<file path="config.mk">
export PLATFORM = asap7
export DESIGN_NAME = brush_rect_queue
export DESIGN_NICKNAME = d
export VERILOG_FILES = /design/src/rtl/brush_rect_queue.sv
export SDC_FILE = /design/constraint.sdc
export NUM_CORES = 1
export LEC_CHECK = 0
export BUFFER_PORTS_ARGS = -buffer_cell BUFx2_ASAP7_75t_R
export CORE_ASPECT_RATIO = 2
export CORE_MARGIN = 1
export CORE_UTILIZATION = 45
export CORNER = BC
export DETAILED_ROUTE_END_ITERATION = 10
export GPL_TIMING_DRIVEN = 1
export SETUP_SLACK_MARGIN = 30.0
export SLEW_MARGIN = 20
export SYNTH_ARGS = -nofsm -noshare
export SYNTH_HDL_FRONTEND = slang
export SYNTH_SLANG_ARGS = --single-unit
export TNS_END_PERCENT = 100
</file>
<file path="constraint.sdc">
# times in ps, capacitances in fF
create_clock -name clk_in -period 383 [get_ports clk_in]
set_input_delay 57.45 -clock clk_in [delete_from_list [all_inputs] [get_ports clk_in]]
set_output_delay 57.45 -clock clk_in [all_outputs]
set_load 5 [all_outputs]
</file>
<file path="src/rtl/brush_rect_queue.sv">
// brush_rect_queue: clamps pen points into brush rectangles, queues them in a FIFO and
// offers them one at a time to the display controller with a post-accept holdoff.
module brush_rect_queue #(
    parameter int NUM_COLS    = 240,
    parameter int NUM_ROWS    = 320,
    parameter int COLOR_WIDTH = 3,
    parameter int DEPTH       = 8,
    parameter int HOLDOFF     = 64,
    localparam int CW = $clog2(NUM_COLS),
    localparam int RW = $clog2(NUM_ROWS),
    localparam int PW = $clog2(DEPTH),
    localparam int NW = PW + 1,
    localparam int TW = $clog2(HOLDOFF + 1)
) (
    input  logic                   clk_in,
    input  logic                   rst_in,
    input  logic                   point_valid_in,
    input  logic [CW-1:0]          point_col_in,
    input  logic [RW-1:0]          point_row_in,
    input  logic [COLOR_WIDTH-1:0] color_in,
    input  logic [3:0]             radius_in,
    input  logic                   clear_in,
    input  logic                   ready_in,
    output logic                   valid_out,
    output logic [CW-1:0]          col1_out,
    output logic [CW-1:0]          col2_out,
    output logic [RW-1:0]          row1_out,
    output logic [RW-1:0]          row2_out,
    output logic [COLOR_WIDTH-1:0] color_out,
    output logic [NW-1:0]          count_out,
    output logic                   overflow_out
);
    localparam int RECT_W = 2 * CW + 2 * RW + COLOR_WIDTH;
    localparam int PT_W   = CW + RW + COLOR_WIDTH + 4;

    typedef enum logic [1:0] {IDLE, OFFER, WAIT} state_t;

    logic [CW:0]             col_w, col_r, col_sum;
    logic [RW:0]             row_w, row_r, row_sum;
    logic [CW-1:0]           col_lo, col_hi;
    logic [RW-1:0]           row_lo, row_hi;
    logic [PT_W-1:0]         pt, last_q;
    logic [RECT_W-1:0]       rect_d, s1_rect_q, out_q;
    logic [RECT_W-1:0]       mem_q [DEPTH];
    logic                    in_range, dup, accept, full, pop, push;
    logic                    s1_valid_q, last_valid_q, overflow_q;
    logic [PW-1:0]           wr_ptr_q, rd_ptr_q;
    logic [NW-1:0]           count_q;
    logic [TW-1:0]           timer_q;
    state_t                  state_q;

    // Clamp arithmetic runs one bit wider than the coordinate so col+r never wraps.
    always_comb begin
        col_w    = {1'b0, point_col_in};
        row_w    = {1'b0, point_row_in};
        col_r    = (CW+1)'(radius_in);
        row_r    = (RW+1)'(radius_in);
        col_sum  = col_w + col_r;
        row_sum  = row_w + row_r;
        col_lo   = col_w < col_r ? '0 : CW'(col_w - col_r);
        row_lo   = row_w < row_r ? '0 : RW'(row_w - row_r);
        col_hi   = col_sum > (CW+1)'(NUM_COLS - 1) ? CW'(NUM_COLS - 1) : col_sum[CW-1:0];
        row_hi   = row_sum > (RW+1)'(NUM_ROWS - 1) ? RW'(NUM_ROWS - 1) : row_sum[RW-1:0];
        rect_d   = {col_lo, col_hi, row_lo, row_hi, color_in};
        pt       = {point_col_in, point_row_in, color_in, radius_in};
        in_range = col_w < (CW+1)'(NUM_COLS) && row_w < (RW+1)'(NUM_ROWS);
        dup      = last_valid_q && pt == last_q;
        accept   = point_valid_in && in_range && !dup;
        full     = count_q == NW'(DEPTH);
        pop      = state_q == OFFER && ready_in;
        push     = s1_valid_q && (!full || pop);
    end

    always_ff @(posedge clk_in or negedge rst_in) begin
        if (!rst_in) begin
            s1_valid_q   <= 1'b0;
            s1_rect_q    <= '0;
            last_valid_q <= 1'b0;
            last_q       <= '0;
            wr_ptr_q     <= '0;
            rd_ptr_q     <= '0;
            count_q      <= '0;
            overflow_q   <= 1'b0;
        end else begin
            s1_valid_q <= accept;
            if (accept) begin
                s1_rect_q    <= rect_d;
                last_valid_q <= 1'b1;
                last_q       <= pt;
            end
            if (push) wr_ptr_q <= wr_ptr_q + PW'(1);
            if (pop) rd_ptr_q <= rd_ptr_q + PW'(1);
            count_q    <= count_q + NW'(push) - NW'(pop);
            overflow_q <= (s1_valid_q && !push) || (overflow_q && !clear_in);
        end
    end

    always_ff @(posedge clk_in) begin
        if (push) mem_q[wr_ptr_q] <= s1_rect_q;
    end

    // The head is latched on entry to OFFER so the buses stay stable while waiting.
    always_ff @(posedge clk_in or negedge rst_in) begin
        if (!rst_in) begin
            state_q <= IDLE;
            timer_q <= '0;
            out_q   <= '0;
        end else begin
            case (state_q)
                IDLE: if (count_q != '0) begin
                    state_q <= OFFER;
                    out_q   <= mem_q[rd_ptr_q];
                end
                OFFER: if (ready_in) begin
                    state_q <= WAIT;
                    timer_q <= TW'(HOLDOFF);
                end
                WAIT: begin
                    timer_q <= timer_q - TW'(1);
                    if (!ready_in || timer_q <= TW'(1)) state_q <= IDLE;
                end
                default: state_q <= IDLE;
            endcase
        end
    end

    assign valid_out    = state_q == OFFER;
    assign {col1_out, col2_out, row1_out, row2_out, color_out} = out_q;
    assign count_out    = count_q;
    assign overflow_out = overflow_q;
endmodule

</file>
<file path="asap7_excerpts/config.mk">
# Excerpt of asap7/config.mk
# A value set with ?= is a default, which the design's own settings replace.
export DONT_USE_CELLS          = *x1p*_ASAP7* *xp*_ASAP7*
export DONT_USE_CELLS          += SDF* ICG*
export IO_PLACER_H             ?= M4
export IO_PLACER_V             ?= M5
export MIN_ROUTING_LAYER       ?= M2
export MIN_CLK_ROUTING_LAYER   ?= M4
export MAX_ROUTING_LAYER       ?= M7
</file>
<file path="asap7_excerpts/tech.lef">
# Excerpt of asap7/lef/asap7_tech_1x_201209.lef
LAYER M1
  TYPE ROUTING ;
  DIRECTION VERTICAL ;
  PITCH 0.036 ;
  WIDTH 0.018 ;
END M1
LAYER M2
  TYPE ROUTING ;
  DIRECTION HORIZONTAL ;
  WIDTH 0.018 ;
  PITCH 0.045 0.036 ;
END M2
LAYER M3
  TYPE ROUTING ;
  DIRECTION VERTICAL ;
  PITCH 0.036 ;
  WIDTH 0.018 ;
END M3
LAYER M4
  TYPE ROUTING ;
  DIRECTION HORIZONTAL ;
  PITCH 0.048 ;
  WIDTH 0.024 ;
END M4
LAYER M5
  TYPE ROUTING ;
  DIRECTION VERTICAL ;
  PITCH 0.048 ;
  WIDTH 0.024 ;
END M5
LAYER M6
  TYPE ROUTING ;
  DIRECTION HORIZONTAL ;
  PITCH 0.064 ;
  WIDTH 0.032 ;
END M6
LAYER M7
  TYPE ROUTING ;
  DIRECTION VERTICAL ;
  PITCH 0.064 ;
  WIDTH 0.032 ;
  TYPE ROUTING ;
  DIRECTION VERTICAL ;
END M7
# Excerpt of asap7/lef/asap7sc7p5t_28_R_1x_220121a.lef
SITE asap7sc7p5t
  CLASS CORE ;
  SIZE 0.054 BY 0.270 ;
END asap7sc7p5t
</file>
<file path="asap7_excerpts/setRC.tcl">
# Excerpt of asap7/setRC.tcl
# Resistance in kohm and capacitance in fF, per um of wire. Final timing uses extracted values instead.
set_layer_rc -layer M2 -resistance 4.62311E-02 -capacitance 1.84542E-01
set_layer_rc -layer M3 -resistance 3.63251E-02 -capacitance 1.53955E-01
set_layer_rc -layer M4 -resistance 2.03083E-02 -capacitance 1.89434E-01
set_layer_rc -layer M5 -resistance 1.93005E-02 -capacitance 1.71593E-01
set_layer_rc -layer M6 -resistance 1.18619E-02 -capacitance 1.76146E-01
set_layer_rc -layer M7 -resistance 1.25311E-02 -capacitance 1.47030E-01
set_wire_rc -signal -resistance 3.23151E-02 -capacitance 1.73323E-01
set_wire_rc -clock -resistance 5.13971E-02 -capacitance 1.44549E-01
</file>
<file path="asap7_excerpts/cells.lib">
/* Parts of the Liberty data used for synthesis and timing (excerpt, values as in the source). It
   holds, for a selection of cell families, the type with the most total area after synthesis of the
   first run. Some cells of the worst setup path after layout of the first run are included. Some of
   that path's arcs have their delay table, with only the index points near the path's slews and
   loads. Of an arc's conditions, only those that set its delay on the path are kept. All files have
   the units and conditions of the first. Other cells, attributes and tables are omitted. */
/* asap7/lib/NLDM/asap7sc7p5t_AO_RVT_FF_nldm_211120.lib.gz */
library (asap7sc7p5t_AO_RVT_FF_nldm_211120) {
  delay_model : table_lookup;
  capacitive_load_unit (1,ff);
  leakage_power_unit : "1pW";
  time_unit : "1ps";
  voltage_unit : "1V";
  nom_temperature : 0;
  nom_voltage : 0.77;
  operating_conditions (PVT_0P77V_0C) {
    process : 1;
    temperature : 0;
    voltage : 0.77;
  }
  lu_table_template (delay_template_7x7_x1) {
    variable_1 : input_net_transition;
    variable_2 : total_output_net_capacitance;
  }
  cell (AOI21x1_ASAP7_75t_R) {
    area : 0.11664;
    leakage_power () {
      value : 80.7926;
    }
    pin (Y) {
      direction : output;
      function : "(!A1 * !B) + (!A2 * !B)";
      timing () {
        related_pin : "B";
        timing_sense : negative_unate;
        timing_type : combinational;
        when : "(A1 * !A2)";
        cell_rise (delay_template_7x7_x1) {
          index_1 ("5, 10");
          index_2 ("0.36, 0.72, 1.44");
          values ( \
            "6.58224, 7.57425, 9.47029", \
            "8.05003, 9.04459, 10.9626" \
          );
        }
      }
    }
    pin (A1) {
      direction : input;
      capacitance : 1.23979;
      rise_capacitance : 1.22328;
      fall_capacitance : 1.23979;
    }
    pin (A2) {
      direction : input;
      capacitance : 1.08977;
      rise_capacitance : 1.08884;
      fall_capacitance : 1.08977;
    }
    pin (B) {
      direction : input;
      capacitance : 1.24162;
      rise_capacitance : 1.24162;
      fall_capacitance : 1.23913;
    }
  }
}
/* asap7/lib/NLDM/asap7sc7p5t_OA_RVT_FF_nldm_211120.lib.gz */
library (asap7sc7p5t_OA_RVT_FF_nldm_211120) {
  lu_table_template (delay_template_7x7_x1) {
    variable_1 : input_net_transition;
    variable_2 : total_output_net_capacitance;
  }
  cell (OA21x2_ASAP7_75t_R) {
    area : 0.10206;
    leakage_power () {
      value : 118.393;
    }
    pin (Y) {
      direction : output;
      function : "(A1 * B) + (A2 * B)";
    }
    pin (A1) {
      direction : input;
      capacitance : 0.618357;
      rise_capacitance : 0.61012;
      fall_capacitance : 0.618357;
    }
    pin (A2) {
      direction : input;
      capacitance : 0.64849;
      rise_capacitance : 0.64849;
      fall_capacitance : 0.648421;
    }
    pin (B) {
      direction : input;
      capacitance : 0.636321;
      rise_capacitance : 0.636321;
      fall_capacitance : 0.629252;
    }
  }
  cell (OA31x2_ASAP7_75t_R) {
    area : 0.2187;
    pin (Y) {
      direction : output;
      function : "(A1 * B1) + (A2 * B1) + (A3 * B1)";
      timing () {
        related_pin : "A1";
        timing_sense : positive_unate;
        timing_type : combinational;
        cell_rise (delay_template_7x7_x1) {
          index_1 ("20, 40");
          index_2 ("2.88, 5.76, 11.52");
          values ( \
            "28.122, 32.7643, 41.0009", \
            "33.5804, 38.0418, 46.3204" \
          );
        }
      }
    }
    pin (A1) {
      direction : input;
      capacitance : 0.976859;
      rise_capacitance : 0.958731;
      fall_capacitance : 0.976859;
    }
    pin (A2) {
      direction : input;
      capacitance : 0.981166;
      rise_capacitance : 0.965254;
      fall_capacitance : 0.981166;
    }
    pin (A3) {
      direction : input;
      capacitance : 1.15869;
      rise_capacitance : 1.15869;
      fall_capacitance : 1.1571;
    }
    pin (B1) {
      direction : input;
      capacitance : 0.556164;
      rise_capacitance : 0.556164;
      fall_capacitance : 0.54864;
    }
  }
}
/* asap7/lib/NLDM/asap7sc7p5t_SIMPLE_RVT_FF_nldm_211120.lib.gz */
library (asap7sc7p5t_SIMPLE_RVT_FF_nldm_250407) {
  lu_table_template (delay_template_7x7) {
    variable_1 : input_net_transition;
    variable_2 : total_output_net_capacitance;
  }
  cell (AND2x2_ASAP7_75t_R) {
    area : 0.08748;
    cell_leakage_power : 91.3895;
    leakage_power () {
      value : 91.3895;
    }
    pin (Y) {
      direction : output;
      function : "(A * B)";
      timing () {
        related_pin : "B";
        timing_sense : positive_unate;
        timing_type : combinational;
        cell_fall (delay_template_7x7) {
          index_1 ("40, 80, 160");
          index_2 ("1.44, 2.88");
          values ( \
            "23.5796, 25.9486", \
            "30.38, 32.9329", \
            "40.1348, 43.0062" \
          );
        }
      }
    }
    pin (A) {
      direction : input;
      capacitance : 0.565527;
      rise_capacitance : 0.565527;
      fall_capacitance : 0.554236;
    }
    pin (B) {
      direction : input;
      capacitance : 0.577011;
      rise_capacitance : 0.576139;
      fall_capacitance : 0.577011;
    }
  }
  cell (NAND2x1_ASAP7_75t_R) {
    area : 0.08748;
    cell_leakage_power : 73.0228;
    leakage_power () {
      value : 73.0228;
    }
    pin (Y) {
      direction : output;
      function : "(!A) + (!B)";
    }
    pin (A) {
      direction : input;
      capacitance : 1.07898;
      rise_capacitance : 1.07898;
      fall_capacitance : 1.04531;
    }
    pin (B) {
      direction : input;
      capacitance : 1.08055;
      rise_capacitance : 1.07894;
      fall_capacitance : 1.08055;
    }
  }
}
/* asap7/lib/NLDM/asap7sc7p5t_SEQ_RVT_FF_nldm_220123.lib */
library (asap7sc7p5t_SEQ_RVT_FF_nldm_220123) {
  lu_table_template (delay_template_7x7) {
    variable_1 : input_net_transition;
    variable_2 : total_output_net_capacitance;
  }
  cell (DFFASRHQNx1_ASAP7_75t_R) {
    area : 0.37908;
    pin (QN) {
      direction : output;
      function : "IQN";
      timing () {
        related_pin : "CLK";
        timing_sense : non_unate;
        timing_type : rising_edge;
        cell_fall (delay_template_7x7) {
          index_1 ("10, 20, 40");
          index_2 ("5.76, 11.52, 23.04");
          values ( \
            "57.9249, 73.4601, 101.169", \
            "60.73, 76.2625, 103.966", \
            "64.8754, 80.4174, 108.155" \
          );
        }
      }
    }
    pin (CLK) {
      direction : input;
      capacitance : 0.503152;
      rise_capacitance : 0.503152;
      fall_capacitance : 0.502958;
    }
    pin (D) {
      direction : input;
      capacitance : 0.623429;
      rise_capacitance : 0.623429;
      fall_capacitance : 0.620511;
    }
    pin (RESETN) {
      direction : input;
      capacitance : 0.802909;
      rise_capacitance : 0.802909;
      fall_capacitance : 0.800303;
    }
    pin (SETN) {
      direction : input;
      capacitance : 1.16446;
      rise_capacitance : 1.16211;
      fall_capacitance : 1.16446;
    }
    ff (IQN,IQNN) {
      clear : "!SETN";
      clocked_on : "CLK";
      next_state : "!D";
      preset : "!RESETN";
    }
  }
  cell (DFFHQNx1_ASAP7_75t_R) {
    area : 0.2916;
    leakage_power () {
      value : 150.698;
    }
    pin (QN) {
      direction : output;
      function : "IQN";
    }
    pin (CLK) {
      direction : input;
      capacitance : 0.52201;
      rise_capacitance : 0.517449;
      fall_capacitance : 0.52201;
    }
    pin (D) {
      direction : input;
      capacitance : 0.62135;
      rise_capacitance : 0.62135;
      fall_capacitance : 0.619256;
    }
    ff (IQN,IQNN) {
      clocked_on : "CLK";
      next_state : "!D";
    }
  }
}
</file>
# Use of the excerpt's cells after synthesis of the first run
[synth_cells_by_type] cell="DFFHQNx1" n=296 total_area_um2=86.314
[synth_cells_by_type] cell="DFFASRHQNx1" n=117 total_area_um2=44.352
[synth_cells_by_type] cell="AOI21x1" n=195 total_area_um2=22.745
[synth_cells_by_type] cell="NAND2x1" n=217 total_area_um2=18.983
[synth_cells_by_type] cell="OA21x2" n=182 total_area_um2=18.575
[synth_cells_by_type] cell="AND2x2" n=175 total_area_um2=15.309
[synth_cells_by_type] cell="OA31x2" n=1 total_area_um2=0.219
[synth_cells_by_type] cell="types not in the excerpt (31)" n=1019 total_area_um2=88.034
[synth_cells_by_type] cell="total" n=2202 total_area_um2=294.531

# Worst setup path after layout of the first run, arc by arc
# With extracted wires. A load is pins plus wire; the timer also models wire resistance, so a delay can differ from the table's value at that load.
[layout_launch] kind="flip-flop to flip-flop" launch_clk_at_ps=70.5
[layout_arcs] cell="DFFASRHQNx1" pins="CLK->QN" edge_in_out="rise->fall" wire_delay_in_ps=0.0 input_slew_ps=15.5 fanout=8 load_cap_fF=8.36 cell_delay_ps=65.8 out_arrival_ps=136.3
[layout_arcs] cell="INVx1" pins="A->Y" edge_in_out="fall->rise" wire_delay_in_ps=0.8 input_slew_ps=55.8 fanout=4 load_cap_fF=3.39 cell_delay_ps=26.1 out_arrival_ps=163.3
[layout_arcs] cell="OA31x2" pins="A1->Y" edge_in_out="rise->rise" wire_delay_in_ps=0.2 input_slew_ps=33.4 fanout=5 load_cap_fF=5.53 cell_delay_ps=35.4 out_arrival_ps=198.9
[layout_arcs] cell="AOI211x1" pins="A2->Y" edge_in_out="rise->fall" wire_delay_in_ps=1.3 input_slew_ps=23.1 fanout=5 load_cap_fF=4.04 cell_delay_ps=30.4 out_arrival_ps=230.6
[layout_arcs] cell="AND3x1" pins="C->Y" edge_in_out="fall->fall" wire_delay_in_ps=0.4 input_slew_ps=50.1 fanout=12 load_cap_fF=14.04 cell_delay_ps=51.6 out_arrival_ps=282.6
[layout_arcs] cell="BUFx6f" pins="A->Y" edge_in_out="fall->fall" wire_delay_in_ps=1.5 input_slew_ps=77.0 fanout=26 load_cap_fF=27.22 cell_delay_ps=32.4 out_arrival_ps=316.6
[layout_arcs] cell="AND2x2" pins="B->Y" edge_in_out="fall->fall" wire_delay_in_ps=16.5 input_slew_ps=58.6 fanout=1 load_cap_fF=1.28 cell_delay_ps=26.4 out_arrival_ps=359.5
[layout_arcs] cell="AOI21x1" pins="B->Y" edge_in_out="fall->rise" wire_delay_in_ps=0.1 input_slew_ps=8.5 fanout=1 load_cap_fF=0.72 cell_delay_ps=8.6 out_arrival_ps=368.2
[layout_path_end] t_arrival_ps=368.3 t_required_ps=436.7 path_slack_ps=68.4

==> summary.txt, run 1 <==
Timing
  • Clock skew: 8.81 ps
  • Worst-Margin Slew: 172 ps
  • Worst setup margin: 68.4 ps
  • Fmax achieved: 3.18 GHz
  • Final hold slack: 5.85 ps
  • Final Hold Fails: 0
  • Max-slew violations: 0
  • Setup TNS: 0 ps
  • Period utilization: 0.822
  • Setup violators final: 0
  • RSZ-0062 raised after global routing: no
  • Slew HR: 0.463
  • Final min period: 315 ps

Power
  • Switching share of power: 0.359
  • Pleak: 181 nW
  • Pint: 5.25 mW
  • Switching Power: 2.94 mW
  • Clk pwr share: 0.141
  • Total power draw: 8.18 mW
  • Pwr Density: 26200 nW/µm²
  • Worst vdd rail ir drop: 6670 µV
  • Flop pwr share: 0.418
  • Comb pwr share: 0.440

Die
  • # IOs: 72
  • Initial Utilization: 0.455
  • Die area: 767 µm²
  • Core ar.: 648 µm²
  • Die Y: 38.2 µm
  • DIE WIDTH: 20.1 µm
  • Core Rows: 133

Setup path
  • Critical path data arrival time: 368 ps
  • Crit-path max FO: 26
  • CP Class: reg2reg
  • Reg2reg path depth: 7
  • Crit. Startpoint: state_q[1]$_DFFE_PN0P_
  • CP required: 437 ps
  • Worst Setup End Kind: register
  • CP startpoint kind: register
  • Reg2Reg Capture Point: mem_q[4][21]$_DFFE_PP_
  • FF-to-FF setup slack: 68 ps
  • Worst r2r src: state_q[1]$_DFFE_PN0P_

Cells and area
  • Share of layout cells above drive strength 1: 0.321
  • Final core utilization: 0.483
  • Syn-to-layout area delta: 6.12%
  • Fill cells: 3373
  • Layout Nets: 2321
  • Number of antenna diodes: 0

Route
  • Via count: 19100
  • Post-DRT Antenna Nets: 0
  • WL/cell: 2.70 µm
  • Routed wire length: 6.93 mm
  • Pre-Repair DR Iteration Count: 4
  • Vias per cell: 7.47
  • Initial drt markers: 495
  • DRC: 0

Clock network
  • Clock Latency Late Sink: 73 ps
  • Clock Path Buffers: 3
  • TritonCTS buffer count: 20
  • Post-CTS setup buffers: 0
  • Total clock sinks: 413
  • CTS tree: done
  • Worst-path clk slew: 16 ps
  • Root Driver: BUFx8
  • # H-tree levels: 1
  • PostCTS Resize Cnt: 0

Yosys
  • Yosys cell types: 38
  • Async SR Flop Fraction: 0.283
  • Seq/Total Area, Yosys: 0.444
  • Syn Area/Cell: 0.134 µm²
  • YS warnings: 1
  • Mapped cell area: 295 µm²
  • Mapped Cells: 2202
  • Top_reg_cell synth: DFFHQNx1
  • Synth Register Bits: 413

Placed design
  • Post-DP HPWL: 4.67 mm
  • Gpl congestion: 0.585
  • Number of port buffers: 71
  • Setup slack at placement: 62.3 ps

Run status
  • Status: finished clean

Global route
  • Largest net degree at the start of global routing: 75
  • First-pass GRT wire length: 10.3 mm
  • Vias in the first global route: 17700
  • GRT overflow: 0
  • Gr usage total: 0.108

Job
  • Max Cap Violations: 0

Worst hold path
  • Worst Hold Class: in2async
## routing by layer
| metal | track usage | share of wire | vias up | wire length [µm] |
|---|---|---|---|---|
| M4 | 0.0115 | 0.053 | 85 | 369 |
| M7 | 0 | 0 | - | 0 |
| M1 | - | - | 7249 | - |
| M5 | 0.0196 | 0.022 | 0 | 152 |
| M2 | 0.215 | 0.34 | 11000 | 2350 |
| M3 | 0.271 | 0.59 | 777 | 4060 |
| M6 | 0 | 0 | 0 | 0 |
## flip-flops by register name, indices dropped and copies added (netlist names)
name          count
rd_ptr_q          3
overflow_out      1
s1_valid_q        1
out_q            37
count_out         4
state_q           2
wr_ptr_q          3
last_q           24
mem_q           296
timer_q           7
s1_rect_q        34
last_valid_q      1
## worst max-delay path by stage
stage / slack, ps / to
floorplan: 104 / s1_rect_q[17]$_DFFE_PN0P_
global placement: 62 / s1_rect_q[15]$_DFFE_PN0P_
finish: 68 / mem_q[4][21]$_DFFE_PP_
global route: 63 / mem_q[4][17]$_DFFE_PP_
detailed placement: 62 / s1_rect_q[13]$_DFFE_PN0P_
CTS: 75 / s1_rect_q[30]$_DFFE_PN0P_
## what timing repair did
item                                    in CTS  in global routing
hold buffers                                 3                  0
endpoints found under the hold margin        3                  0
endpoints found under the setup margin       0                  0
## per-stage QoR
stage | area, µm² | cells
floorplan | 300 | 2318
detailed placement | 304 | 2523
finish | 313 | 2562
global placement | 304 | 2523
CTS | 313 | 2562
global route | 313 | 2562
## cell usage after synthesis (2+ instances only)
| cell type | number | area share |
|---|---|---|
| MAJx2 | 6 | 0.0027 |
| NOR2x1 | 48 | 0.014 |
| NAND3x1 | 2 | 0.0011 |
| OR2x2 | 44 | 0.013 |
| AOI22x1 | 4 | 0.0020 |
| AND4x1 | 13 | 0.0045 |
| DFFASRHQNx1 | 117 | 0.15 |
| AO21x1 | 115 | 0.034 |
| DFFHQNx1 | 296 | 0.29 |
| BUFx3 | 27 | 0.0080 |
| AO32x1 | 2 | 0.00079 |
| AOI21x1 | 195 | 0.077 |
| AO22x1 | 6 | 0.0027 |
| INVx1 | 228 | 0.034 |
| BUFx2 | 151 | 0.037 |
| OAI22x1 | 4 | 0.0020 |
| OR4x1 | 4 | 0.0014 |
| AND2x2 | 175 | 0.052 |
| AND3x1 | 44 | 0.013 |
| XOR2x2 | 6 | 0.0033 |
| NAND2x1 | 217 | 0.064 |
| OR3x1 | 86 | 0.026 |
| AO221x1 | 2 | 0.00099 |
| OA21x2 | 182 | 0.063 |
| OR5x1 | 4 | 0.0016 |
| OA211x2 | 123 | 0.049 |
| FAx1 | 10 | 0.0069 |
| OAI21x1 | 49 | 0.019 |
| XNOR2x2 | 27 | 0.015 |
| BUFx6f | 7 | 0.0035 |
## logic make-up (layout without fill, tap and decap cells)
logic type	Yosys count	count (layout)	synth area share
AND/OR/NAND/NOR	639	639	0.192
AO/OA/AOI/OAI	686	686	0.254
XOR/XNOR	33	33	0.0180
other	1	117	0.000149
flip-flops	413	413	0.444
buffers and inverters	414	392	0.0831
adder cells (fa/ha/maj)	16	16	0.00960
## power by group through the flow
stage | clock network [mW] | registers [mW] | logic [mW]
floorplan | 0 | 3.36 | 3.22
global placement | 0 | 3.48 | 3.58
detailed placement | 0 | 3.49 | 3.61
CTS | 1.16 | 3.43 | 3.62
global route | 1.20 | 3.46 | 3.77
finish | 1.16 | 3.42 | 3.60
## critical path, stage by stage, from the launching register on
cell	delay [ps]
DFFASRHQNx1	66
INVx1	26
OA31x2	35
AOI211x1	30
AND3x1	52
BUFx6f	32
AND2x2	26
AOI21x1	9
## area by class of cell
| class | instances | area, µm² | share of cell area |
|---|---|---|---|
| Multi-Input combinational cell | 1374 | 139 | 0.446 |
| Clock buffer | 31 | 7.80 | 0.0250 |
| Clock inverter | 5 | 0.685 | 0.00219 |
| Sequential cell | 413 | 131 | 0.418 |
| Timing Repair Buffer | 128 | 11.1 | 0.0356 |
| Tie cell | 117 | 5.12 | 0.0164 |
| Tap cell | 266 | 7.76 | 0.0248 |
| Inverter | 228 | 9.99 | 0.0320 |
## cells in the final DEF, fill, tap and decap left out, types with 13 or more instances in the layout
master / instances
AND2x2: 175
AND3x1: 43
AND4x1: 13
AO21x1: 115
AOI21x1: 195
BUFx16f: 18
BUFx2: 78
BUFx3: 38
BUFx6f: 17
DFFASRHQNx1: 117
DFFHQNx1: 296
INVx1: 227
NAND2x1: 217
NOR2x1: 47
OA211x2: 123
OA21x2: 182
OAI21x1: 49
OR2x2: 44
OR3x1: 86
TIEHIx1: 117
XNOR2x2: 27
Note: power is estimated with default switching activity, not from simulation.
==> run 2, diff against run 1 <==
Clock period 383 ps to 300 ps, I/O delays scaled along.
==> run 2 against run 1 <==
Effect of this change:
- clock skew decreased by 1.1 ps
- clock-buffer cell count decreased by 1
- register-to-register slack got worse by 36 ps
- non-clock buffer count increased by 47
- first-iteration DRC count decreased by 29%
- combinational power increased by 30%
- final area increased by 1.6%
- setup slack got worse by 36 ps
- via count increased by 0.60%
==> summary.txt, run 2 (synthesized netlist as in run 1, its figures left out) <==
Setup path
  • CP required: 355 ps
  • FF-to-FF setup slack: 32 ps
  • Reg2Reg Capture Point: s1_rect_q[10]$_DFFE_PN0P_
  • CP Class: reg2reg
  • Cell Chain, Critical Path: AO22x1 -> OR5x1 -> OR4x1 -> OR4x2 -> NAND2x2 -> BUFx6f -> AO22x2
  • Top delay family on crit path: simple AND/OR/NAND/NOR gates
  • Crit-path slowest cell: DFFASRHQNx1
  • Crit-path max FO: 35
  • Worst Setup End Kind: register
  • CP bufs+invs: 1
  • CP startpoint kind: register
  • Reg2reg path depth: 7
  • Critical path data arrival time: 322 ps
  • Worst r2r src: last_q[2]$_DFFE_PN0P_
  • Critical path's largest stage delay: 50 ps

Placed design
  • Gpl congestion: 0.584
  • Number of port buffers: 71
  • Post-DP HPWL: 4.88 mm
  • Placed instance area: 307 µm²
  • Placed cells: 2552
  • Setup slack at placement: 17.9 ps

Die
  • Die area: 767 µm²
  • # IOs: 72
  • Die Y: 38.2 µm
  • DIE WIDTH: 20.1 µm
  • Core Rows: 133
  • Core ar.: 648 µm²
  • Initial Utilization: 0.455

Cells and area
  • Fill cells: 3313
  • Largest registers: mem_q (296), out_q (37), s1_rect_q (34)
  • Number of flip-flops in the largest register: 296
  • Syn-to-layout area delta: 7.87%
  • Most common cell after layout, fill and taps aside: DFFHQNx1
  • Layout Nets: 2368
  • Non-Filler Instances: 2609
  • Most flops, register: mem_q
  • Number of antenna diodes: 0
  • Final core utilization: 0.491
  • Fin area: 318 µm²
  • Most frequent cells in the layout: DFFHQNx1, INVx1, NAND2x1
  • Share of layout cells above drive strength 1: 0.335

Timing
  • Worst-Margin Slew: 190 ps
  • Worst setup margin: 32.4 ps
  • Max-slew violations: 0
  • Fmax achieved: 3.74 GHz
  • Period utilization: 0.892
  • Clock skew: 7.73 ps
  • Setup TNS: 0 ps
  • RSZ-0062 raised after global routing: no
  • Final Hold Fails: 0
  • Final hold slack: 4.32 ps
  • Final min period: 268 ps
  • Setup violators final: 0
  • Slew HR: 0.406

Route
  • Post-DRT Antenna Nets: 0
  • Pre-Repair DR Iteration Count: 4
  • Routed wire length: 6.94 mm
  • Via count: 19200
  • Initial drt markers: 350
  • DRC: 0
  • Vias per cell: 7.37
  • WL/cell: 2.66 µm

Clock network
  • Root Driver: BUFx8
  • CTS tree: done
  • TritonCTS buffer count: 20
  • Clock Latency Late Sink: 72 ps
  • # H-tree levels: 1
  • Worst-path clk slew: 19 ps
  • Total clock sinks: 413
  • Clock Path Buffers: 3

Global route
  • First-pass GRT wire length: 10.4 mm
  • Largest net degree at the start of global routing: 57
  • Gr usage total: 0.108
  • Vias in the first global route: 17800
  • GRT overflow: 0

Power
  • Pleak: 186 nW
  • Pwr Density: 33200 nW/µm²
  • Total power draw: 10.5 mW
  • Worst vdd rail ir drop: 10100 µV

Run status
  • Status: finished clean

Worst hold path
  • Hold path cells: 3
  • Worst Hold Class: in2reg
  • Worst hold start: radius_in[0]
  • Worst Hold End: last_q[0]$_DFFE_PN0P_

Job
  • Max Cap Violations: 0
run 2: changes by cell type in the layout (fill, tap and decap cells not counted), sizes merged:
cell     before  now
BUF         159  205
CKINVDC       1    2
run 2: tightest hold or removal path, delay by kind of cell:
kind	cells	cell delay, ps
compound gates	1	13
buf+inv	1	18
simple gates	1	14
run 2: cell type report:
cell class                      count  area (µm²)  area share
Multi-Input combinational cell   1374         139       0.439
Timing Repair Buffer              175        15.8      0.0497
Tie cell                          117        5.12      0.0161
Tap cell                          266        7.76      0.0244
Inverter                          228        9.99      0.0314
Sequential cell                   413         131       0.411
Clock buffer                       30        7.89      0.0248
Clock inverter                      6        1.04     0.00326
run 2: worst max path at each step:
| stage | startpoint | end | slack [ps] | depth (start not counted) |
|---|---|---|---|---|
| 2_1_floorplan | radius_in[0] | s1_rect_q[17]$_DFFE_PN0P_ | 34 | 11 |
| 3_3_place_gp | point_row_in[0] | s1_rect_q[17]$_DFFE_PN0P_ | 20 | 12 |
| 3_5_place_dp | point_row_in[0] | s1_rect_q[17]$_DFFE_PN0P_ | 18 | 12 |
| 4_1_cts | last_q[17]$_DFFE_PN0P_ | s1_rect_q[32]$_DFFE_PN0P_ | 37 | 7 |
| 5_1_grt | last_q[23]$_DFFE_PN0P_ | s1_rect_q[9]$_DFFE_PN0P_ | 31 | 7 |
| 6_report | last_q[2]$_DFFE_PN0P_ | s1_rect_q[10]$_DFFE_PN0P_ | 32 | 7 |
run 2: metal layers:
| layer | GRT usage | wire (µm) | vias to the layer above |
|---|---|---|---|
| M4 | 0.0107 | 342 | 93 |
| M6 | 0 | 0 | 0 |
| M7 | 0 | 0 | - |
| M1 | - | - | 7344 |
| M3 | 0.269 | 4050 | 743 |
| M5 | 0.0224 | 178 | 0 |
| M2 | 0.214 | 2370 | 11100 |
run 2: timing repair:
action                                 CTS  global route
setup buffers                            0             4
resized for setup                        0             3
setup endpoints to repair                0            11
hold buffers                            16             1
endpoints found under the hold margin   24             1
run 2: power by group:
part / total (mW) / switching [mW] / leakage, nW / internal, mW
combinational: 4.68 / 2.33 / 122 / 2.35
clock: 1.50 / 0.750 / 8.30 / 0.753
sequential: 4.36 / 0.699 / 55.7 / 3.66
==> run 3, diff against run 2 <==
Settings changed: ABC_AREA set to 1, GPL_TIMING_DRIVEN 1 to 0.
==> run 3 against run 2 <==
Effect of this change:
- via count increased by 9.3%
- hold slack improved by 0.38 ps
- non-clock buffer count increased by 124
- combinational power increased by 13%
- utilization increased by 0.96 points
- largest cell class unchanged
==> summary.txt, run 3 <==
Run status
  • Status: finished clean

Cells and area
  • Layout Nets: 2543
  • Most frequent cells in the layout: AO21x1, OAI21x1, INVx1
  • Most common cell after layout, fill and taps aside: AO21x1
  • Number of flip-flops in the largest register: 296
  • Largest registers: mem_q (296), out_q (37), s1_rect_q (34)
  • Number of antenna diodes: 0
  • Register Area: 131 µm²
  • Non-Filler Instances: 2786
  • Area of the multi-input gates: 138 µm²
  • Share of layout cells above drive strength 1: 0.176
  • Most flops, register: mem_q
  • Fill cells: 3481
  • Syn-to-layout area delta: 10.2%

Worst hold path
  • Worst hold start: point_row_in[4]
  • Worst Hold Class: in2reg

Die
  • # IOs: 72
  • Die Y: 38.4 µm
  • Core Rows: 134
  • Core ar.: 656 µm²
  • DIE WIDTH: 20.2 µm
  • Initial Utilization: 0.454
  • Die area: 775 µm²

Timing
  • Final Hold Fails: 0
  • Slew HR: 0.688
  • Final min period: 271 ps
  • Worst-Margin Slew: 99.9 ps
  • Clock skew: 7.73 ps
  • Setup violators final: 0
  • Max-slew violations: 0
  • Period utilization: 0.902
  • Fmax achieved: 3.70 GHz
  • RSZ-0062 raised after global routing: yes
  • Final hold slack: 4.70 ps
  • Setup TNS: 0 ps

Setup path
  • Crit-path max FO: 10
  • Crit. Startpoint: state_q[0]$_DFFE_PN0P_
  • CP most frequent cell: BUFx6f
  • Crit-path slowest cell: DFFASRHQNx1
  • Worst Setup End Kind: register
  • CP startpoint kind: register
  • Worst r2r src: state_q[0]$_DFFE_PN0P_
  • Cell Chain, Critical Path: INVx1 -> AND3x1 -> BUFx3 -> NOR2x1 -> AO21x2 -> NOR2x2 -> BUFx6f -> NAND2x2 -> BUFx6f -> BUFx2 -> NAND2x1 -> OAI21x1
  • Critical path data arrival time: 337 ps
  • CP Class: reg2reg
  • CP required: 367 ps
  • Critical path's largest stage delay: 45 ps

Yosys
  • Async SR Flop Fraction: 0.283
  • Yosys cell types: 35
  • Synth area leaders: DFFHQNx1, DFFASRHQNx1, OAI21x1
  • Syn Area/Cell: 0.132 µm²
  • Synth top cells by count: AO21x1, OAI21x1, INVx1
  • YS warnings: 1
  • Synth top area share: 0.290
  • Dominant cell type by area after synthesis: DFFHQNx1
  • Synth Register Bits: 413
  • Mapped cell area: 298 µm²
  • Most common cell in the netlist: AO21x1
  • Mapped Cells: 2263
  • Seq/Total Area, Yosys: 0.439
  • Top_reg_cell synth: DFFHQNx1

Placed design
  • Number of port buffers: 57
  • Gpl congestion: 0.618
  • Placed cells: 2707
  • Post-DP HPWL: 6.53 mm

Route
  • Via count: 21000
  • Post-DRT Antenna Nets: 0
  • Vias per cell: 7.55
  • WL/cell: 3.09 µm
  • Initial drt markers: 349
  • Routed wire length: 8.61 mm
  • DRC: 0
  • Pre-Repair DR Iteration Count: 4

Global route
  • Vias in the first global route: 18900
  • First-pass GRT wire length: 12.0 mm
  • Gr usage total: 0.131
  • Largest net degree at the start of global routing: 41
  • GRT overflow: 0

Clock network
  • CTS tree: done
  • Root Driver: BUFx8
  • Clock Path Buffers: 3
  • Worst-path clk slew: 17 ps
  • Clock Latency Late Sink: 73 ps
  • Total clock sinks: 413
  • # H-tree levels: 1
  • TritonCTS buffer count: 20

Job
  • Max Cap Violations: 0

Power
  • Pleak: 171 nW
  • Worst vdd rail ir drop: 7350 µV
  • Pwr Density: 33200 nW/µm²
run 3: cells by family after synthesis:
family,synth area share
flip-flops,0.439
adder cells (fa/ha/maj),0.00774
buffers and inverters,0.0964
other,0.000147
AND/OR/NAND/NOR,0.147
XOR/XNOR,0.0178
AO/OA/AOI/OAI,0.292
run 3: per-stage QoR:
step	cell area (µm²)	setup slack [ps]	power (mW)	utilization
2_1_floorplan	303	31.1	8.40	-
3_3_place_gp	315	-11.2	9.34	0.480
3_5_place_dp	316	-13.1	9.39	0.481
4_1_cts	327	30.7	10.8	0.498
5_1_grt	328	27.6	11.2	0.500
6_report	328	29.5	10.9	0.500
run 3: final cells by class:
class,instances,area share
tap,268,0.0238
clock inverter,4,0.00187
inverter,308,0.0413
sequential,413,0.398
timing repair buffer,103,0.0262
tie,117,0.0156
clock buffer,32,0.0240
buffer,196,0.0475
multi-input combinational,1345,0.422
run 3: per-layer routing:
layer | vias to the layer above | routed length [µm] | GRT usage
M7 | - | 0 | 0
M6 | 0 | 0 | 0
M5 | 0 | 341 | 0.0356
M4 | 129 | 590 | 0.0167
M3 | 1142 | 5080 | 0.331
M2 | 12100 | 2600 | 0.239
M1 | 7680 | - | -
run 3: timing repair:
item	CTS	global route
pin swaps	0	3
gates cloned	0	3
setup endpoints to repair	141	95
setup buffers	1	9
hold buffers	30	0
gates resized for setup	3	20
hold endpoints to repair	47	0
run 3: worst paths after layout:
kind                       slack (ps)                         to  cells after the start
setup reg to reg                   29     mem_q[6][29]$_DFFE_PP_                     12
min in group asynchronous          12      last_q[4]$_DFFE_PN0P_                      4
hold / removal                      5     last_q[11]$_DFFE_PN0P_                      3
setup / recovery                   29     mem_q[6][29]$_DFFE_PP_                     12
hold reg to reg                    39      out_q[26]$_DFFE_PN0P_                      1
max in group asynchronous         249  s1_rect_q[15]$_DFFE_PN0P_                      4
run 3: power breakdown:
part           switching, mW  internal [mW]  total [mW]
registers              0.453           3.64        4.09
logic                   3.22           2.09        5.31
clock network          0.753          0.741        1.49
run 3: critical path: cells and delay by family, from the launching register on:
family	cells	cell delay, ps
buffers and inverters	5	96
AND/OR/NAND/NOR	5	73
flip-flops	1	45
AO/OA/AOI/OAI	2	38
